<file path="config.mk">
export PLATFORM = ihp-sg13g2
export DESIGN_NAME = instr_fetch_unit
export DESIGN_NICKNAME = d
export VERILOG_FILES = /design/src/rtl/instr_fetch_unit.sv
export SDC_FILE = /design/constraint.sdc
export NUM_CORES = 1
export LEC_CHECK = 0
export ABC_AREA = 1
export BUFFER_PORTS_ARGS = -buffer_cell sg13g2_buf_2
export CAP_MARGIN = 20
export CORE_MARGIN = 20
export CORE_UTILIZATION = 55
export DETAILED_ROUTE_END_ITERATION = 7
export PLACE_DENSITY = 0.95
export SLEW_MARGIN = 20
export SYNTH_ARGS = -nofsm -noshare
export SYNTH_HDL_FRONTEND = slang
export SYNTH_SLANG_ARGS = --single-unit
</file>
<file path="constraint.sdc">
create_clock -name clk -period 5.65 [get_ports clk]
set_clock_uncertainty 0.1 [all_clocks]
set_input_delay 1.13 -clock clk [delete_from_list [all_inputs] [get_ports clk]]
set_output_delay 1.13 -clock clk [all_outputs]
set_load 0.01 [all_outputs]
</file>
<file path="src/rtl/instr_fetch_unit.sv">
// Instruction fetch unit: one outstanding word per request, held in HOLD until consumed.
// Optional macro FETCH_MISALIGN_CHECK_EN adds misalign_err and word-aligns redirect targets.
module instr_fetch_unit #(
  parameter logic [31:0] RESET_PC = 32'h0000_0000
) (
  input  logic        clk,
  input  logic        rst,
  output logic        imem_req,
  output logic [31:0] imem_addr,
  input  logic        imem_ack,
  input  logic [31:0] imem_rdata,
  input  logic        redirect_valid,
  input  logic [31:0] redirect_target,
  input  logic        stall,
`ifdef FETCH_MISALIGN_CHECK_EN
  output logic        misalign_err,
`endif
  output logic        instr_valid,
  output logic [31:0] instr,
  output logic [31:0] instr_pc,
  output logic [6:0]  opcode,
  output logic [31:0] pc_plus4
);

  typedef enum logic [1:0] {
    IDLE = 2'd0,
    REQ  = 2'd1,
    HOLD = 2'd2
  } state_t;

  localparam logic [31:0] NOP = 32'h0000_0013;

  state_t      r_state;
  logic [31:0] r_pc;
  logic [31:0] r_instr;
  logic [31:0] r_instr_pc;
  logic        r_instr_valid;
  logic        r_imem_req;
  logic [31:0] w_redirect_pc;

`ifdef FETCH_MISALIGN_CHECK_EN
  logic        r_misalign_err;
  logic        w_misaligned;

  assign w_misaligned  = (redirect_target[1:0] != 2'b00);
  assign w_redirect_pc = {redirect_target[31:2], 2'b00};
  assign misalign_err  = r_misalign_err;

  always_ff @(posedge clk) begin
    if (rst) begin
      r_misalign_err <= 1'b0;
    end else begin
      r_misalign_err <= redirect_valid && w_misaligned;
    end
  end
`else
  assign w_redirect_pc = redirect_target;
`endif

  // Redirect overrides every transition, including an ack arriving in the same cycle.
  always_ff @(posedge clk) begin
    if (rst) begin
      r_state       <= IDLE;
      r_pc          <= RESET_PC;
      r_instr       <= NOP;
      r_instr_pc    <= RESET_PC;
      r_instr_valid <= 1'b0;
      r_imem_req    <= 1'b0;
    end else if (redirect_valid) begin
      r_state       <= REQ;
      r_pc          <= w_redirect_pc;
      r_instr_valid <= 1'b0;
      r_imem_req    <= 1'b1;
    end else begin
      case (r_state)
        IDLE: begin
          r_state    <= REQ;
          r_imem_req <= 1'b1;
        end
        REQ: begin
          if (imem_ack) begin
            r_instr       <= imem_rdata;
            r_instr_pc    <= r_pc;
            r_pc          <= r_pc + 32'd4;
            r_state       <= HOLD;
            r_instr_valid <= 1'b1;
            r_imem_req    <= 1'b0;
          end
        end
        HOLD: begin
          if (!stall) begin
            r_state       <= REQ;
            r_instr_valid <= 1'b0;
            r_imem_req    <= 1'b1;
          end
        end
        default: begin
          r_state       <= IDLE;
          r_instr_valid <= 1'b0;
          r_imem_req    <= 1'b0;
        end
      endcase
    end
  end

  assign imem_req    = r_imem_req;
  assign imem_addr   = r_pc;
  assign instr_valid = r_instr_valid;
  assign instr       = r_instr;
  assign instr_pc    = r_instr_pc;
  assign opcode      = r_instr[6:0];
  assign pc_plus4    = r_instr_pc + 32'd4;

endmodule

</file>
Word level (Yosys, flattened, before mapping). Index checks and enable logic that the tools add are counted.

Input bits: 69. Register bits: 100. Output and inout port bits: 137. Word-level logic and storage cells: 40.

Reduce and logical (&&, ||, !) cells: 9. Add/subtract/negate cells: 2. Bitwise gates (word level): 2. Equality and inequality tests: 6. Multiplexer cells: 14.

Operators with widths (number): 32-bit two-way mux (3); 32-bit by 3-bit adder with 32-bit output (second input constant) (2); 1-bit two-way mux (6); 3-bit != test (second input constant) (2); 1-bit case mux with 3 select lines (2); 2-bit case mux with 3 select lines (1); 2-bit AND reduction (3); 3-bit AND reduction (2); 2-bit two-way mux (2); 2-bit != test (second input constant) (2); 2-bit nonzero test (2); 2-bit by 1-bit == test with 1-bit output (second input constant) (1); 2-bit == test (second input constant) (1); 2-bit logical NOT (1); 1-bit inverter (2); 2-bit OR reduction (1).

Logic depth before layout (Yosys ltp). Gate-level depths: netlist (run 1).

Word-level depth: 4. Gate-level depth with buffers: 25.

Worst setup path before layout (run 1). Ideal clock, no wire load.

Path kind: register to output. Start point: register r_instr_pc[2], in the netlist instr_pc[2]. End point: output pc_plus4[31]. Data required time: 4420 ps. Arrival: 2248 ps. Stages on the path, launching flop included: 26. Setup slack: 2172 ps. Cells stage by stage: dfrbpq_1 -> nand2_2 -> nor2b_2 -> nand2_2 -> nor2_2 -> nand2_2 -> nor2_2 -> nand2_2 -> nor2b_2 -> nand2_2 -> nor2_2 -> nand2_2 -> nor2_2 -> nand2_2 -> nor2_2 -> nand2_2 -> nor2_2 -> nand2_2 -> nor2_2 -> nand3_1 -> nor3_2 -> nand3b_1 -> nor3_2 -> nand2_1 -> nand2_1 -> nand2_1.

Cells in the longest elaborated chain, start to end: 1.

RTL lines: start: declaration (RTL line 36) `logic [31:0] r_instr_pc;`; start signal: assignment (RTL line 83) `r_instr_pc <= r_pc;`; 32-bit by 3-bit adder with 32-bit output (RTL line 112) `assign pc_plus4 = r_instr_pc + 32'd4;`; end: declaration (RTL line 22) `output logic [31:0] pc_plus4`.

No other way between the ends.

Worst setup path after layout (run 1). Same ends and word-level chain as after synthesis.

==> impl_metrics.yaml, run 1 <==
outcome:
  status: "finished with violations"
  violations: "fanout limit"
detailed_routing:
  post_route_drc: 0
  detail_route.first_pass.iterations: 5
  totalWireLength_um: 21500
  number_of_vias_per_cell_after_detailed_routing: 5.26
  dr_total_vias: 4890
  routedWlPerCell_um: 23.1
  drtAntennaViolNets: 0
  drt-initial-drc-count: 272
die:
  effective_utilization_at_floorplan_pct: 57.3
  placementRows: 33
  die_width_um: 169
  floorplan.die_area_mm2: 0.0287
  num_tap_cells: 0
  io_pins: 206
  fp.coreArea_mm2: 0.0160
  die-height_um: 169
logic_synthesis:
  syn_inst: 596
  synthesis.area_per_instance_um2: 15.4
  biggest_area_consumer_among_synthesized_cells: "sg13g2_dfrbpq_1"
  synth.most_common_cell: "sg13g2_dfrbpq_1"
  ys_ff_latch: 99
  netlist_top_cells_area: "sg13g2_dfrbpq_1 53%, sg13g2_a21oi_1 9.4%, sg13g2_o21ai_1 6.8%"
  dominantRegCellSynth: "sg13g2_dfrbpq_1"
  yosysSeqAreaShare_pct: 52.8
  yosys.cell_types.count: 25
  netlist_top_cells_count: "99 x sg13g2_dfrbpq_1, 95 x sg13g2_a21oi_1, 94 x sg13g2_inv_1, 69 x sg13g2_o21ai_1, 45 x sg13g2_buf_1"
  syn_area_mm2: 0.00919
  synth_largest_type_area_fraction_pct: 52.8
  number_of_synthesis_warnings: 1
worst_setup_path:
  crit_path_max_fanout: 5
  critical_path.slowest_cell: "sg13g2_dfrbpq_1"
  crit_path_frequent_cell: "sg13g2_nand2_2"
  critPathMaxStageDelay_ns: 0.24
  worst-r2r-setup-slack_ns: 2.72
  path_class: "flip-flop to primary output"
  end_kind: "primary output"
  cp-start-kind: "flip-flop"
  cp.arrival_ns: 3.00
  critPathRequiredTime_ns: 4.42
sta:
  timing.setup.tns_ns: 0
  report.final.slew_viol_count: 0
  final.period_utilization_pct: 74.8
  whs_ns: 0.222
  post-route-min-period_ns: 4.23
  unrepaired_setup_endpoints_after_global_routing: "false"
  final_critical_path_setup_slack_ns: 1.42
  worst_pin_slew_ns: 0.549
  finalSetupViolCount: 0
  fmax_mhz: 237
  timing.max_slew.rel_slack_pct: 78.1
  report.final.hold_viol_count: 0
  max_fanout_violation_count: 1
run:
  max_cap_viols: 0
grt:
  total_grt_overflow: 0
  grt_antenna_before_repair: 0
  grt_pass1_vias: 4960
  grt_first_pass_wirelength_um: 33000
  track_usage_pct: 10.1
  maximum_number_of_pins_on_one_net_before_global_route_repair: 17
clock_tree:
  cts.repair_timing.setup_buffer_count: 0
  cts_buffers: 17
  clock_sinks: 99
  cts_max_path_buffers: 2
  hold_buffers: 0
  number_of_cells_upsized_or_downsized_after_cts: 0
  cell_chosen_for_the_clock_root: "sg13g2_buf_4"
  htreeDepth: 4
  cts_tree: "built"
  insertion_delay_to_the_later_sink_of_the_worst_skew_pair_ns: 0.33
  reg_clk_slew_reported_paths_ns: 0.04
layout:
  antennaDiodeCount: 0
  final_nets: 987
  drive_gt1_share_pct: 26.9
  synthToLayoutAreaGrowth_pct: 32.9
  fin_cells: 929
pwr:
  power.static_leakage_nw: 319
  ir_worst_vdd_v: 0.00134
  p_per_area_mw_per_mm2: 127
placed_design:
  io_buffers: 205
  place.detailed.hpwl_um: 18000
  gpl.final_weighted_congestion: 0.606
  pre_cts_ws_ns: 1.75
  post-place-cells: 899
worst_hold_path:
  hold_path_class: "flip-flop to flip-flop"
## sequential cells by signal (all words and copies together) (netlist names)
register,cells
imem_addr,32
instr,32
instr_pc,32
imem_req,1
instr_valid,1
r_state,1
## stage by stage
stage / area [µm²] / util, % / power (mW)
global placement: 11800 / 73.2 / 1.16
floorplan: 9900 / - / 1.09
detailed placement: 11800 / 73.2 / 1.17
finish: 12200 / 76.1 / 1.55
CTS: 12200 / 76.1 / 1.56
global route: 12200 / 76.1 / 1.60
## logic make-up after synthesis
| kind of cell | synth area share, % |
|---|---|
| other cells | 0.0790 |
| compound gates | 20.1 |
| simple gates | 13.1 |
| flops | 52.8 |
| xor+xnor | 4.58 |
| buf+inv | 9.36 |
## cell usage in the layout, fill, tap and decap left out
master / netlist / routed
sg13g2_nand2b_1: 9 / 9
sg13g2_dfrbpq_1: 99 / 99
sg13g2_a22oi_1: 28 / 28
sg13g2_nor2_1: 23 / 23
sg13g2_nand4_1: 5 / 5
sg13g2_a221oi_1: 4 / 4
sg13g2_nand3_1: 22 / 22
sg13g2_tiehi: 1 / 99
sg13g2_nor3_2: 7 / 7
sg13g2_nand3b_1: 4 / 4
sg13g2_xor2_1: 5 / 5
sg13g2_and2_1: 2 / 2
sg13g2_nor2b_1: 3 / 3
sg13g2_inv_2: 1 / 1
sg13g2_buf_1: 45 / 46
sg13g2_buf_4: 1 / 1
sg13g2_nor2b_2: 2 / 2
sg13g2_a21oi_1: 95 / 95
sg13g2_nand2_2: 11 / 11
sg13g2_nand2_1: 28 / 28
sg13g2_o21ai_1: 69 / 69
sg13g2_nor2_2: 7 / 7
sg13g2_buf_8: 0 / 16
sg13g2_buf_2: 0 / 205
sg13g2_xnor2_1: 24 / 24
sg13g2_nor3_1: 7 / 7
sg13g2_inv_1: 94 / 107
## layer usage
| metal | vias to the layer above | routed length (µm) | global-route usage (%) |
|---|---|---|---|
| Metal1 | 2601 | - | - |
| Metal5 | - | 0 | 0 |
| Metal4 | 0 | 581 | 0.0480 |
| Metal3 | 138 | 9610 | 16.2 |
| Metal2 | 2151 | 11300 | 25.3 |
## worst max-delay path, delay by kind of cell, from the launching register on
| kind | cells | cell delay (ns) |
|---|---|---|
| and+or+nand+nor | 25 | 2.35 |
| DFF | 1 | 0.24 |
| buffers and inverters | 1 | 0.09 |
## area by class of cell
class / count / area [µm²]
timing repair buffer: 251 / 2190
multi-input combinational: 355 / 3470
fill: 700 / 3830
inverter: 95 / 519
sequential: 99 / 4850
clock inverter: 13 / 70.8
tie: 99 / 719
clock buffer: 17 / 392
## power breakdown
group	internal, mW	total [mW]	switching [mW]
combinational	0.0627	0.147	0.0844
clock	0.220	0.395	0.174
sequential	0.989	1.01	0.0212
## path summary, 6_finish.rpt
kind | start | endpoint | depth (start not counted)
setup / recovery | instr_pc[2] | pc_plus4[31] | 26
hold / removal | instr[1] | instr[1] | 2
setup reg to reg | imem_addr[2] | imem_addr[31] | 15
hold reg to reg | instr[1] | instr[1] | 2
(Power assumes the default switching activity.)
==> run 2: changes to the inputs <==
- CORE_UTILIZATION: 55 -> 46
- PLACE_DENSITY: 0.95 -> 0.87
- clock period: 5.65 -> 3.6 ns (I/O delays scaled with it)
==> impl_metrics.yaml, run 2 (synthesis results as in run 1) <==
clock_tree:
  cts_max_path_buffers: 2
  cell_chosen_for_the_clock_root: "sg13g2_buf_8"
  htreeDepth: 4
  cts_tree: "built"
  reg_clk_slew_reported_paths_ns: 0.03
  clock_sinks: 99
  insertion_delay_to_the_later_sink_of_the_worst_skew_pair_ns: 0.29
  cts_buffers: 17
die:
  effective_utilization_at_floorplan_pct: 47.9
  die_width_um: 181
  placementRows: 36
  die-height_um: 181
  num_tap_cells: 0
  fp.coreArea_mm2: 0.0192
  floorplan.die_area_mm2: 0.0329
  io_pins: 206
detailed_routing:
  number_of_vias_per_cell_after_detailed_routing: 5.14
  totalWireLength_um: 23700
  drtAntennaViolNets: 0
  post_route_drc: 0
  dr_total_vias: 5137
  detail_route.first_pass.iterations: 4
  routedWlPerCell_um: 23.7
  drt-initial-drc-count: 277
sta:
  final.period_utilization_pct: 102
  unrepaired_setup_endpoints_after_global_routing: "true"
  report.final.hold_viol_count: 0
  report.final.slew_viol_count: 0
  timing.max_slew.rel_slack_pct: 81.1
  final_critical_path_setup_slack_ns: -0.0827
  timing.setup.tns_ns: -0.0827
  max_fanout_violation_count: 1
  whs_ns: 0.215
  finalSetupViolCount: 1
  post-route-min-period_ns: 3.68
  worst_pin_slew_ns: 0.474
  fmax_mhz: 272
layout:
  fin_cells: 999
  filler_cell_count: 905
  drive_gt1_share_pct: 25.7
  commonest_non_fill_non_tap_cell_in_the_layout: "sg13g2_buf_2"
  sequential_cell_area_mm2: 0.00486
  most_frequent_cells_in_the_layout: "207 x sg13g2_buf_2, 113 x sg13g2_buf_1, 107 x sg13g2_inv_1"
  final_nets: 1057
  antennaDiodeCount: 0
  multiInputGateArea_mm2: 0.00348
  synthToLayoutAreaGrowth_pct: 42.6
pwr:
  ir_worst_vdd_v: 0.00954
  p_sw_mw: 0.510
  power.static_leakage_nw: 473
  cell_internal_pwr_mw: 2.33
  power.share.combinational_pct: 8.3
  p_per_area_mw_per_mm2: 217
  power.share.sequential_pct: 55.9
  power.share.clock_pct: 35.8
  power.switching_fraction_pct: 18.0
  post-layout-total-power_mw: 2.84
worst_setup_path:
  critPathMaxStageDelay_ns: 0.19
  critPathTopFamily: "buffers and inverters"
  crit_path_frequent_cell: "sg13g2_buf_1"
  end_kind: "primary output"
  critical_path_buf_inv_count: 30
  critPathRequiredTime_ns: 2.78
  critical_path.slowest_cell: "sg13g2_dfrbpq_2"
  cp-start-kind: "flip-flop"
  path_class: "flip-flop to primary output"
  cp.arrival_ns: 2.86
  crit_path_max_fanout: 3
worst_hold_path:
  hold_path_class: "flip-flop to flip-flop"
grt:
  total_grt_overflow: 0
  grt_antenna_before_repair: 0
  track_usage_pct: 9.18
  grt_first_pass_wirelength_um: 34700
  maximum_number_of_pins_on_one_net_before_global_route_repair: 17
  grt_pass1_vias: 5056
placed_design:
  place.detailed.hpwl_um: 18300
  gpl.final_weighted_congestion: 0.590
  post-place-cells: 902
  io_buffers: 205
outcome:
  status: "finished with violations"
  violations: "fanout limit, setup timing"
run:
  max_cap_viols: 0
run 2: cell count changes in the layout (fill, tap and decap cells not counted), sizes merged:
cell  change
buf      +70
run 2: timing repair:
action,4_1_cts,5_1_grt
setup buffers,37,47
gates cloned,0,0
gates resized for setup,2,4
hold buffers,0,0
endpoints found under the setup margin,4,10
pin swaps,7,13
run 2: worst paths after layout:
check	startpoint	end	slack, ns	cells after the start
hold reg to reg	instr[1]	instr[1]	0.21	2
setup / recovery	instr_pc[2]	pc_plus4[6]	-0.08	34
hold / removal	instr[1]	instr[1]	0.21	2
setup reg to reg	imem_addr[2]	imem_addr[31]	0.72	15
run 2: metrics by stage:
step	area [µm²]	utilization, %	setup slack, ns
3_3_place_gp	11800	61.3	0.278
6_report	13100	68.2	-0.0827
3_5_place_dp	11800	61.3	0.167
4_1_cts	12900	67.0	0.00502
5_1_grt	13100	68.2	-0.205
2_1_floorplan	9900	-	0.532
run 2: metal layers:
layer | routed length [µm] | GRT usage, % | up-vias | part of all wire (%)
Metal4 | 651 | 0.0678 | 2 | 2.8
Metal3 | 10700 | 15.1 | 107 | 45
Metal1 | - | - | 2743 | -
Metal5 | 5 | 0 | - | 0.021
Metal2 | 12300 | 22.4 | 2285 | 52
run 2: final cells by class:
class                           instances  area share (%)
Multi-Input combinational cell        355            26.5
Sequential cell                        99            37.1
Tie cell                               99            5.48
Timing Repair Buffer                  321            20.7
Clock buffer                           17            5.72
Clock inverter                         13           0.540
Inverter                               95            3.96
run 2: power by group through the flow:
stage	registers, mW	logic, mW	clock network (mW)
final	1.59	0.235	1.02
after global routing	1.59	0.259	1.07
after CTS	1.59	0.231	1.04
after detailed placement	1.60	0.229	0
after global placement	1.60	0.225	0
after floorplan	1.60	0.106	0
run 2: worst reg2reg max path, stage by stage, from the launching register on:
cell and delay, ns:
sg13g2_dfrbpq_1 0.23, sg13g2_nand2_1 0.15, sg13g2_nor3_2 0.13, sg13g2_nand4_1 0.27
sg13g2_nor3_2 0.21, sg13g2_nand4_1 0.26, sg13g2_nor3_2 0.14, sg13g2_nand4_1 0.23
sg13g2_nor3_2 0.13, sg13g2_nand4_1 0.27, sg13g2_nor3_2 0.22, sg13g2_nand4_1 0.20
sg13g2_nand2_1 0.07, sg13g2_nand2_1 0.05, sg13g2_nand2_1 0.04, sg13g2_a21oi_1 0.06
